## config.mk

```make
export PLATFORM = asap7
export DESIGN_NAME = draw_scheduler
export DESIGN_NICKNAME = d
export VERILOG_FILES = /design/src/rtl/draw_pkg.sv /design/src/rtl/pixel_scan_counter.sv /design/src/rtl/draw_scheduler.sv
export SDC_FILE = /design/constraint.sdc
export NUM_CORES = 1
export LEC_CHECK = 0
export BUFFER_PORTS_ARGS = -buffer_cell BUFx4_ASAP7_75t_R
export CORE_ASPECT_RATIO = 1.1
export CORE_MARGIN = 1.2
export CORE_UTILIZATION = 45
export CORNER = TC
export CTS_CLUSTER_DIAMETER = 8
export DETAILED_ROUTE_END_ITERATION = 12
export PLACE_DENSITY = 0.68
export SYNTH_ARGS = -nofsm -noshare
export SYNTH_HDL_FRONTEND = slang
export SYNTH_SLANG_ARGS = --single-unit
export TNS_END_PERCENT = 5
```

## constraint.sdc

```tcl
# times in ps, capacitances in fF
create_clock -name clk -period 350 [get_ports clk]
set_input_delay 52.5 -clock clk [delete_from_list [all_inputs] [get_ports clk]]
set_output_delay 52.5 -clock clk [all_outputs]
set_load 0.5 [all_outputs]
```

## src/rtl/draw_pkg.sv

```systemverilog
// Shared encodings and defaults for the draw scheduler.
// Contents: command op codes, xySel codes, start-y select codes, FSM state
// enum, region dimension defaults, valid sprite start-point range and the
// command rejection check.
package draw_pkg;

  localparam logic [1:0] OP_CLEAR  = 2'b00;
  localparam logic [1:0] OP_FULL   = 2'b01;
  localparam logic [1:0] OP_SPRITE = 2'b10;
  localparam logic [1:0] OP_RSVD   = 2'b11;

  localparam logic [1:0] XY_START  = 2'b00;
  localparam logic [1:0] XY_FULL   = 2'b01;
  localparam logic [1:0] XY_SPRITE = 2'b10;

  localparam logic [1:0] YINIT_FULL   = 2'b00;
  localparam logic [1:0] YINIT_SPRITE = 2'b01;

  localparam int FULL_W_DEF = 160;
  localparam int FULL_H_DEF = 120;
  localparam int SPR_W_DEF  = 40;
  localparam int SPR_H_DEF  = 40;

  localparam logic [3:0] SPR_POS_MIN = 4'd1;
  localparam logic [3:0] SPR_POS_MAX = 4'd13;

  typedef enum logic [2:0] {
    S_IDLE,
    S_INIT,
    S_START,
    S_SCAN,
    S_DONE
  } state_e;

  function automatic logic cmd_rejected(input logic [1:0] op, input logic [3:0] pos);
    return (op == OP_RSVD) ||
           ((op == OP_SPRITE) && ((pos < SPR_POS_MIN) || (pos > SPR_POS_MAX)));
  endfunction

endpackage

```

## src/rtl/pixel_scan_counter.sv

```systemverilog
// Column/row scan counter; it decides when the drawn region is complete.
// Ports:
//   clk, resetn       clock, async active-low reset
//   clear             zero both counters (START state)
//   advance           step one pixel (SCAN without stall)
//   w, h              region width/height
//   row_end           current pixel is the last column of its row
//   last              current pixel is the final pixel of the region
module pixel_scan_counter
  import draw_pkg::*;
(
  input  logic       clk,
  input  logic       resetn,
  input  logic       clear,
  input  logic       advance,
  input  logic [7:0] w,
  input  logic [6:0] h,
  output logic       row_end,
  output logic       last
);

  logic [7:0] col;
  logic [6:0] row;

  assign row_end = (col == (w - 8'd1));
  assign last    = row_end && (row == (h - 7'd1));

  always_ff @(posedge clk or negedge resetn) begin
    if (!resetn) begin
      col <= '0;
      row <= '0;
    end else if (clear) begin
      col <= '0;
      row <= '0;
    end else if (advance) begin
      if (row_end) begin
        col <= '0;
        row <= row + 7'd1;
      end else begin
        col <= col + 8'd1;
      end
    end
  end

endmodule

```

## src/rtl/draw_scheduler.sv

```systemverilog
// Command-driven sequencer for the pixel-drawing datapath. Accepts one
// CLEAR / FULL / SPRITE command at a time and emits the start-point,
// coordinate and colour strobes that walk every pixel of the region.
// Ports:
//   clk, resetn                 clock, async active-low reset
//   cmd_valid/cmd_ready         command handshake (ready only in IDLE)
//   cmd_op, cmd_mem, cmd_pos    operation, colour source, sprite start point
//   stall                       pixel sink busy, freezes the scan
//   xInitSel..yInitLoad         start-point register controls
//   xySel, xLoad, yLoad         coordinate register source/enables
//   xCountUp, yCountUp          coordinate advance strobes
//   memorySel, black            colour source / force black
//   plot, done, err             pixel write, completion, rejected command
//
// state   | meaning
// S_IDLE  | waiting for a command, cmd_ready=1
// S_INIT  | load start-point registers
// S_START | load coordinate registers from start point, clear counters
// S_SCAN  | one plot per non-stalled cycle until the terminal pixel
// S_DONE  | one-cycle done (and err for rejected commands)
module draw_scheduler
  import draw_pkg::*;
#(
  parameter int FULL_W = FULL_W_DEF,
  parameter int FULL_H = FULL_H_DEF,
  parameter int SPR_W  = SPR_W_DEF,
  parameter int SPR_H  = SPR_H_DEF
) (
  input  logic       clk,
  input  logic       resetn,
  input  logic       cmd_valid,
  output logic       cmd_ready,
  input  logic [1:0] cmd_op,
  input  logic [4:0] cmd_mem,
  input  logic [3:0] cmd_pos,
  input  logic       stall,
  output logic [3:0] xInitSel,
  output logic [1:0] yInitSel,
  output logic       xInitLoad,
  output logic       yInitLoad,
  output logic [1:0] xySel,
  output logic       xLoad,
  output logic       yLoad,
  output logic       xCountUp,
  output logic       yCountUp,
  output logic [4:0] memorySel,
  output logic       black,
  output logic       plot,
  output logic       done,
  output logic       err
);

  state_e     state, state_nxt;
  logic [1:0] op_q;
  logic [3:0] pos_q;
  logic       err_q;
  logic       accept;
  logic       is_sprite;
  logic [7:0] reg_w;
  logic [6:0] reg_h;
  logic       row_end, last;

  assign accept    = cmd_valid && (state == S_IDLE);
  assign is_sprite = (op_q == OP_SPRITE);
  assign reg_w     = is_sprite ? 8'(SPR_W) : 8'(FULL_W);
  assign reg_h     = is_sprite ? 7'(SPR_H) : 7'(FULL_H);

  pixel_scan_counter u_scan (
    .clk     (clk),
    .resetn  (resetn),
    .clear   (state == S_START),
    .advance ((state == S_SCAN) && !stall),
    .w       (reg_w),
    .h       (reg_h),
    .row_end (row_end),
    .last    (last)
  );

  always_ff @(posedge clk or negedge resetn) begin
    if (!resetn) begin
      state     <= S_IDLE;
      op_q      <= '0;
      pos_q     <= '0;
      err_q     <= 1'b0;
      memorySel <= '0;
    end else begin
      state <= state_nxt;
      if (accept) begin
        op_q      <= cmd_op;
        pos_q     <= cmd_pos;
        err_q     <= cmd_rejected(cmd_op, cmd_pos);
        // CLEAR draws black; the colour index is forced to 0 so it never
        // shows a stale source.
        memorySel <= (cmd_op == OP_CLEAR) ? 5'd0 : cmd_mem;
      end
    end
  end

  always_comb begin
    state_nxt = state;
    cmd_ready = 1'b0;
    xInitSel  = '0;
    yInitSel  = YINIT_FULL;
    xInitLoad = 1'b0;
    yInitLoad = 1'b0;
    xySel     = XY_START;
    xLoad     = 1'b0;
    yLoad     = 1'b0;
    xCountUp  = 1'b0;
    yCountUp  = 1'b0;
    plot      = 1'b0;
    done      = 1'b0;
    err       = 1'b0;
    black     = (state != S_IDLE) && (op_q == OP_CLEAR);
    case (state)
      S_IDLE: begin
        cmd_ready = 1'b1;
        if (cmd_valid) state_nxt = cmd_rejected(cmd_op, cmd_pos) ? S_DONE : S_INIT;
      end
      S_INIT: begin
        xInitLoad = 1'b1;
        yInitLoad = 1'b1;
        if (is_sprite) begin
          xInitSel = pos_q;
          yInitSel = YINIT_SPRITE;
        end
        state_nxt = S_START;
      end
      S_START: begin
        xLoad     = 1'b1;
        yLoad     = 1'b1;
        state_nxt = S_SCAN;
      end
      S_SCAN: begin
        xySel = is_sprite ? XY_SPRITE : XY_FULL;
        // Loads stay high during a stall; the datapath holds because the
        // count strobes drop.
        xLoad = 1'b1;
        yLoad = 1'b1;
        if (!stall) begin
          plot     = 1'b1;
          xCountUp = 1'b1;
          yCountUp = row_end;
          if (last) state_nxt = S_DONE;
        end
      end
      S_DONE: begin
        done      = 1'b1;
        err       = err_q;
        state_nxt = S_IDLE;
      end
      default: state_nxt = S_IDLE;
    endcase
  end

endmodule

```

Yosys cells after proc, flatten, opt, wreduce, memory -nomap -nowiden
Cells that the tools add are included.

storage, ports and cells
  register bits after elaboration = 30
  bits of input ports = 15
  output and inout bits = 24
  word-level logic and storage cells = 71

operators by class
  add/subtract/negate cells = 4
  $lt $le $gt $ge = 2
  eq/ne operators = 12
  multiplexer cells = 29
  reduce and logical (&&, ||, !) cells = 17

operator list
  operator             count
  $mux 8               4
  $mux 7               4
  $mux 3               4
  $pmux 3 s4           1
  $mux 1               11
  $add 8x1->8 const B  1
  $eq 8x8->1           1
  $mux 4               2
  $sub 8x1->8 const B  1
  $add 7x1->7 const B  1
  $eq 7x7->1           1
  $sub 7x1->7 const B  1
  $eq 2x2->1 const B   3
  $eq 3x2->1 const B   2
  $ne 2x2->1 const B   3
  $logic_and 1x1->1    5
  $mux 5               1
  $gt 4x4->1 const B   1
  $logic_not 2->1      2
  $lt 4x1->1 const B   1
  $mux 2               2
  $reduce_bool 2->1    2
  $eq 3x1->1 const B   1
  $eq 3x3->1 const B   1
  other kinds (7)      8

Logic depth before layout (Yosys ltp)
Gate-level depths: netlist of the first run.

  depth in word-level cells = 8
  mapped depth = 7
  mapped depth without buffers = 6

Cells and area by module
Synthesis of the first run repeated with hierarchy kept, for this count alone.

second synthesis, totals
  cells, all modules = 235
  area total of the unflattened synthesis = 31.362 sq um

modules (own cells, without submodules)
  module              times used  cells each  area an instance (sq um)  sequential area each (sq um)
  pixel_scan_counter  1           139         18.633                    5.686
  draw_scheduler      1           96          12.728                    5.686

Least setup slack after synthesis of the first run
Ideal clock, no wire load.

  path type = reg-to-reg
  start = reg state[1]
  end = reg u_scan.col[4]
  library setup time = 18.5 ps
  arrival = 265.1 ps
  required time = 331.5 ps
  setup slack = 66.4 ps
  cell stages (with the launch flop) = 7
  buffers on the path = 1
  clock period less this slack = 283.6 ps
  cell sequence = DFFASRHQNx1 OR2x2 OR3x1 BUFx6f OR5x1 XOR2x2 AND2x4

between the ends
  cells in the longest elaborated chain, start to end = 3
  elaborated cells on any way between the ends = 5
  those cells by class = eq/ne: 2; mux: 1; reduce/logical: 2

RTL lines
  element                      RTL line                  RTL
  start, declared              draw_scheduler.sv:53      state_e state, state_nxt;
  start signal, assigned       draw_scheduler.sv:87      state <= state_nxt;
  $eq 3x2->1                   draw_scheduler.sv:72      .advance ((state == S_SCAN) && !stall),
  $logic_and 1x1->1            draw_scheduler.sv:72
  $reduce_bool 2->1 (no line)  --
  end signal, assigned         pixel_scan_counter.sv:40  col <= col + 8'd1;
  end, declared                pixel_scan_counter.sv:22  logic [7:0] col;

Parallel ways exist; a longest one is shown, timed or not.
A chain may end at the register's enable or synchronous reset.

Final worst setup path of the first run
  start = reg state[0]
  end = out xInitSel[3]

between the ends
  cells in the longest elaborated chain, start to end = 2

RTL lines
  element        RTL line               RTL
  $eq 3x1->1     draw_scheduler.sv:115  case (state)
  $mux 4         draw_scheduler.sv:115
  end, declared  draw_scheduler.sv:37   output logic [3:0] xInitSel,

No other way between the ends.

==> results of run 1 <==
## per-stage QoR
stage	hold WS (ps)	area [um2]	setup slack [ps]
2_1_floorplan	31.34	28.50	66.40
3_5_place_dp	57.46	33.17	54.47
6_report	9.906	34.26	14.82
3_3_place_gp	56.64	33.17	55.65
4_1_cts	8.989	34.07	8.039
5_1_grt	5.965	34.26	0.6179
## repair_timing
item	4_1_cts	5_1_grt
resized for setup	0	1
endpoints found under the setup margin	1	1
setup buffers	1	2
## power groups by stage
stage	clock, mW	sequential (mW)	combinational [mW]
4_1_cts	0.0739	0.175	0.196
2_1_floorplan	0	0.171	0.149
3_3_place_gp	0	0.178	0.194
6_report	0.0731	0.174	0.201
5_1_grt	0.0780	0.176	0.212
3_5_place_dp	0	0.178	0.195
## cell type report
cell class | instances | area (um2) | share of cell area
multi-input cells | 131 | 13.47 | 0.3932
flip-flops and latches | 30 | 11.37 | 0.3319
repair buffers | 43 | 4.301 | 0.1255
tie cells | 31 | 1.356 | 0.03957
well taps | 58 | 1.691 | 0.04936
clock buffers | 8 | 0.8165 | 0.02383
inverters | 26 | 1.254 | 0.03660
## synthesized netlist by cell type (4+ instances only)
| cell | count | area [um2] |
|---|---|---|
| OAI21x1 | 4 | 0.4666 |
| DFFASRHQNx1 | 30 | 11.37 |
| OR5x1 | 6 | 0.6998 |
| AND3x1 | 8 | 0.6998 |
| OR2x2 | 4 | 0.3499 |
| OR3x1 | 11 | 0.9623 |
| NOR2x1 | 24 | 2.100 |
| INVx1 | 22 | 0.9623 |
| AO21x1 | 21 | 1.837 |
| BUFx2 | 9 | 0.6561 |
| NAND2x1 | 11 | 0.9623 |
| OA21x2 | 7 | 0.7144 |
| OA211x2 | 5 | 0.5832 |
| AND2x2 | 8 | 0.6998 |
## worst max-delay path, cell delays in order (launching register included)
cell and delay, ps:
DFFASRHQNx1 86, INVx1 32, AND3x1 42, NAND2x1 30, NOR2x1 16, BUFx4 26
## worst max-delay path by stage
stage	start	end	slack, ps	depth (start not counted)
6_report	state[0]	xInitSel[3]	15	5
5_1_grt	state[0]	xInitSel[0]	0.6	5
4_1_cts	u_scan.col[0]	yCountUp	8	5
3_5_place_dp	state[2]	yCountUp	54	5
3_3_place_gp	state[2]	yCountUp	56	5
2_1_floorplan	state[1]	u_scan.col[4]	66	6
## per-layer routing
| metal | GRT usage | up-vias | share of wire |
|---|---|---|---|
| M7 | 0 | - | 0 |
| M6 | 0 | 0 | 0 |
| M5 | 0.02390 | 0 | 0.045 |
| M4 | 0.02355 | 28 | 0.071 |
| M3 | 0.1211 | 86 | 0.49 |
| M2 | 0.1300 | 1113 | 0.39 |
| M1 | - | 772 | - |
## logic make-up (layout without fill, tap and decap cells)
kind of cell    Yosys count  in the layout  share of synthesized area
simple gates             81             81                     0.2789
xor+xnor                  4              4                    0.02409
other cells               2             31                   0.003212
compound gates           46             46                     0.1911
flops                    30             30                     0.4176
buf+inv                  38             77                    0.08512
## flip-flops by register name, indices dropped and copies added, names as in the netlist
name        flops
u_scan.col      8
state           3
u_scan.row      7
err_q           1
memorySel       5
op_q            2
pos_q           4
==> results, run 1 <==
- The clock passes through at most 2 buffers.
- The total internal power is 0.2894 mW.
- Detailed routing inserted a total of 1999 vias.
- After technology mapping, the gate count stands at 201.
- Summing every instance area after synthesis gives 27.24 um2.
- Overall power consumption after layout is estimated at 0.4474 mW.
- The clock transition time at the flip-flop clock pins of the worst setup and hold paths is 29 ps.
- The placeable core region is 57.50 um2.
- The destination of the worst register-to-register timing path is u_scan.row[4].
- The final-report max-slew violation count was 0.
- The share of the core filled with cells in the final layout is 0.5958.
- In the routed design, unresolved DRC markers number 0.
- The number of buffers inserted for hold repair after clock tree synthesis is 0.
- The static leakage is 26.39 nW.
- Summed over all nets, the switching power comes to 0.1580 mW.
- The areal power density over the cells is 13060 nW/um2.
- The clock period could shrink to 335.2 ps.
- The initial utilization of the core area, before any placement, comes to 0.4736.
- Detailed routing placed a total of 249 um of wire on M3.
- The library cell used most frequently in the layout, excluding fill and tap cells, is BUFx4.
- The unique cell type count in the Yosys netlist is 34.
- The setup check on the worst reg-to-reg path leaves a slack of 69 ps.
- The vertical extent of the die is 10.56 um.
- Once layout is complete, the cells apart from fillers number 327.
- For the worst flop-to-flop path, the logic depth is 5.
- Of the total power, the share spent switching nets is 0.3531.
- The worst pin sits at a relative slew slack of 0.6398.
- The first global-routing pass estimated 819 um of wire.
- The path class of the tightest hold or removal check is in2async.
- The top fanout value on the critical path is 7.
- Counting every sink on the clock net gives 30.
- The count of input and output buffers is 37.
- The TritonCTS clock tree is built.
- The filler cell count in the final layout is 343.
- Setup repair after global routing left no endpoint under its margin.
- The logic gate share of total power is 0.449.
- After detailed routing, the total wire length is 506 um.
- From synthesis to final layout, the design area changed by 25.81%.
- The flow ran to the end, and the final reports show no timing, DRC or antenna violations.
- For this run, the top clock speed supported by timing is 2983 MHz.
- STA classifies the critical path endpoint as an output pin.
- For this run, the total global-route usage over all layers was measured as 0.06114.
- Counting tap cells, the placed design contains a total of 316 instances.
- After global routing the overflow that remains totals 0.
- STA puts the critical path data arrival time at 283 ps.
- Detailed placement ended at an HPWL of 386.3 um.
- The die covers 103.7 um2.
- The synthesis-stage register bit count is 30.
- The M4 routed wirelength is 36 um.
- The routability congestion estimate is 0.5241.
- The floorplan step set the die width to 9.817 um.
- The largest clock skew in the final design is 4.383 ps.
- Dividing the detail-routed wire length by the instance count gives 1.547 um.
- The most instantiated flip-flop cell in the synthesis netlist is DFFASRHQNx1.
- The number of nets at the end of the flow is 283.
- Clock tree synthesis selected as its root buffer the cell BUFx2.
- The first detailed-routing pass ran for 4 iterations.
- The final sum of negative setup slack is 0 ps.
- The row count is 29.
- The mean cell area of the mapped netlist is 0.1355 um2.
- The total of max-cap violations is 0.
- The count of H-tree levels built during CTS is 2.
- Leaving out fill and tap cells, the most frequent cells in the layout are BUFx4 (37), DFFASRHQNx1 (30), TIEHIx1 (30).
- After synthesis, the share of flip-flops with an asynchronous set or reset is 1.000.
- Using the TritonRoute via totals, the vias-per-cell ratio works out to 6.113.
- The slew at the pin closest to its max-slew limit is 115.3 ps.
- Clock latency on the worst-skew pair, taken at its later pin, is 50 ps.
- The via count of the first global-routing pass came to 1849.
- The endpoint required time on the critical path is 298 ps.
- Setup violations remaining at the end of the flow were counted as 0.
- The worst setup path is launched from a flip-flop.
- For this run, the number of Yosys warnings is 1.
- In this run the count of I/O pins placed on the die edge is 39.
- The share of the Yosys chip area taken by registers is 0.4176.
- The number of buffers created by CTS is 5.
- The share of total power dissipated in the clock network is 0.163.
- The share of total power dissipated in sequential elements is 0.388.
- The hold violation total from the final report is 0.
- The number of antenna diodes in the final layout is 0.
- In this run, the number of DRC markers left after iteration 0 of detailed routing was 35.
- The wire length on M2 is 197 um.
- The remaining number of nets flagged by the antenna check after routing is 0.
- The post-route clock period utilization is 0.9577.
- The worst register-to-register path begins at u_scan.row[0].
- Of the cells placed in the final design, the portion with a size suffix greater than 1 is 0.3420.
- The worst vdd rail ir drop is 3.063 mV.
- The pin count of the biggest net entering global routing is 31.
- The critical path is of the reg2out type.
Note: power is estimated with default switching activity, not from simulation.
==> inputs of run 2 (changes only) <==
--- a/config.mk
+++ b/config.mk
@@ -12,7 +12,7 @@
 export CORNER = TC
 export CTS_CLUSTER_DIAMETER = 8
 export DETAILED_ROUTE_END_ITERATION = 12
-export PLACE_DENSITY = 0.68
+export PLACE_DENSITY = 0.66
 export SYNTH_ARGS = -nofsm -noshare
 export SYNTH_HDL_FRONTEND = slang
 export SYNTH_SLANG_ARGS = --single-unit
==> run 2 against run 1 <==
Net effect:
- flip-flop and latch count unchanged
- via count up 0.10%
- critical path depth unchanged
- cell area unchanged
- final cell count unchanged
- clock-buffer cell count unchanged
- worst hold slack worse by 0.58 ps
- power down 0.44%
- routed wire length up 0.20%
- highest routed layer unchanged
==> results, run 2 (synthesized netlist as in run 1, its figures left out) <==
- The post-DP HPWL is 385.2 um.
- In this run the critical register-to-register path is launched from state[2].
- For this run, the share of the core covered by cells in the final layout is 0.5958.
- The critical path in this run is classified as reg2out.
- The endpoint identified for the worst register-to-register timing path is u_scan.col[4].
- The critical path arrival is 287 ps.
- The first-pass iteration count of the detailed router is 4.
- The count of nets left with antenna violations once routing finished came out at 0.
- The clock passes through at most 2 buffers.
- VDD sags by at most 2.487 mV.
- The overall power is 0.4455 mW.
- The storage element area is 11.37 um2.
- At the placement stage, the worst setup path has a slack of 44.26 ps.
- The endpoint required time on the critical path is 298 ps.
- Routability-driven placement finished with a final weighted congestion of 0.5470.
- In this run the vertical extent of the chip is 10.56 um.
- The clock reaches the later pin of the worst-skew pair after 50 ps.
- The count of clock tree sinks is 30.
- In the final design database the tool counted 283 nets.
- The type of origin of the critical path is a flip-flop.
- The total die area is 103.7 um2.
- In the layout the commonest cells are BUFx4 (37), DFFASRHQNx1 (30), TIEHIx1 (30).
- The via count of the first global-routing pass is 1886.
- Dividing the detail-routed wire length by the instance count gives 1.550 um.
- The global-route usage over all layers is 0.06277.
- The worst pin sits at a relative slew slack of 0.6865.
- The number of DRC markers in iteration 0 is 22.
- Across all register-to-register paths, the minimum setup slack is 66 ps.
- The hold violation total from the final report was 0.
- The floorplan has 29 rows.
- The finished layout holds 327 standard cells, fillers aside.
- The final-report max-slew violation count is 0.
- Setup violations remaining at the end of the flow were counted as 0.
- At the pin with the least slew margin, the transition time is 100.3 ps.
- The DRC violation count after routing is 0.
- The areal power density over the cells is 13000 nW/um2.
- After floorplanning, the core was sized to cover 57.50 um2.
- The initial utilization of the core area, before any placement, comes to 0.4736.
- The number of flip-flops in the largest register is 8.
- The maximum frequency from static timing analysis is 2942 MHz.
- Across the routed clock network, the largest skew measured is 4.667 ps.
- The run finished with clean final reports.
- The depth of the most critical reg-to-reg path is 5.
- Setup repair after global routing left no endpoint under its margin.
- The first global-routing pass estimated 847 um of wire.
- The time the worst path needs with I/O delays and setup is 339.9 ps.
- TritonCTS built the clock tree.
- The root buffer cell chosen for the clock tree is BUFx2.
- The overall die width is 9.817 um.
- Dividing the final minimum period by the clock period gives 0.9710.
- The critical path capture point type is an output pin.
- The signed area change from the synthesized netlist to the final layout is 25.81%.
- Clock-pin slew was measured on the worst setup and hold paths at 30 ps.
- The multi-input gate area in the final layout is 13.47 um2.
- 39 I/O pins were placed.
- Along the worst path, the maximum fanout reaches 8.
- In this run, placement finished with an instance count of 315.
- The H-tree was split into 2 levels.
- The antenna diode instance count is 0.
- The path class of the tightest hold or removal check is in2async.
- The routed via count divided by cell count is 6.119.
- The layout has 352 filler cells.
- In the post-route analysis, the smallest setup slack over all paths is 10.13 ps.
- The most common library cell in the layout ignoring fill and taps is BUFx4.
- The count of input and output buffers is 37.
- After routing, the total negative slack on setup checks comes to 0 ps.
- The largest register by flop count is u_scan.col.
- Across the run, the number of max-cap violations was 0.
- The proportion of layout cells with a drive suffix above 1 is 0.3420.
- For this design the static power due to leakage is 26.40 nW.
- Summing over every cut layer, the via total after detailed routing is 2001.
- The largest registers in the layout are u_scan.col x8, u_scan.row x7, memorySel x5.
- In this run, CTS created clock tree buffers numbering 5.
- Entering global routing, the biggest net connects 31 pins.
- After global routing the overflow that remains totals 0.
- After detailed routing, the total wire length is 507 um.
-- run 2: cell counts in the layout (fill, tap and decap cells not counted) --
Identical to the previous run, type by type.
-- run 2: what timing repair did --
item	in CTS	in global routing
resized for setup	1	0
hold buffers	0	0
endpoints found under the setup margin	1	1
setup buffers	1	3
cloned	0	0
-- run 2: per-layer routing --
| metal | wire, um | up-vias | track usage |
|---|---|---|---|
| M5 | 25 | 0 | 0.02714 |
| M1 | - | 771 | - |
| M3 | 250 | 109 | 0.1223 |
| M4 | 39 | 31 | 0.02008 |
| M2 | 191 | 1090 | 0.1371 |
| M6 | 0 | 0 | 0 |
| M7 | 0 | - | 0 |
-- run 2: layout make-up --
cell class | count | share of cell area
tie cells | 31 | 0.03957
clock buffers | 8 | 0.02383
repair buffers | 43 | 0.1255
inverters | 26 | 0.03660
well taps | 58 | 0.04936
flip-flops and latches | 30 | 0.3319
multi-input cells | 131 | 0.3932
-- run 2: worst max-delay path, cell delays in order, from the launching register on --
cell and delay, ps:
DFFASRHQNx1 77, INVx2 23, OR3x2 53, AO211x2 45
INVx6 14, BUFx4 24
-- run 2: stage by stage --
step | cell area (um2) | hold WS (ps)
6_report | 34.26 | 9.327
5_1_grt | 34.26 | 7.935
4_1_cts | 34.00 | 9.462
3_5_place_dp | 33.08 | 57.02
3_3_place_gp | 33.08 | 56.70
2_1_floorplan | 28.50 | 31.34
-- run 2: how the worst max path moves through the flow --
stage | start | slack [ps] | to | depth (start not counted)
2_1_floorplan | state[1] | 66 | u_scan.col[4] | 6
3_3_place_gp | state[1] | 48 | yCountUp | 5
3_5_place_dp | state[1] | 44 | yCountUp | 5
4_1_cts | state[2] | 3 | yCountUp | 5
5_1_grt | state[2] | 0.3 | yCountUp | 5
6_report | state[2] | 10 | yCountUp | 5
-- run 2: power breakdown --
group	total, mW	switching [mW]	internal, mW
clock	0.0730	0.0343	0.0387
combinational	0.199	0.0864	0.113
sequential	0.173	0.0364	0.137
total	0.445	0.157	0.288
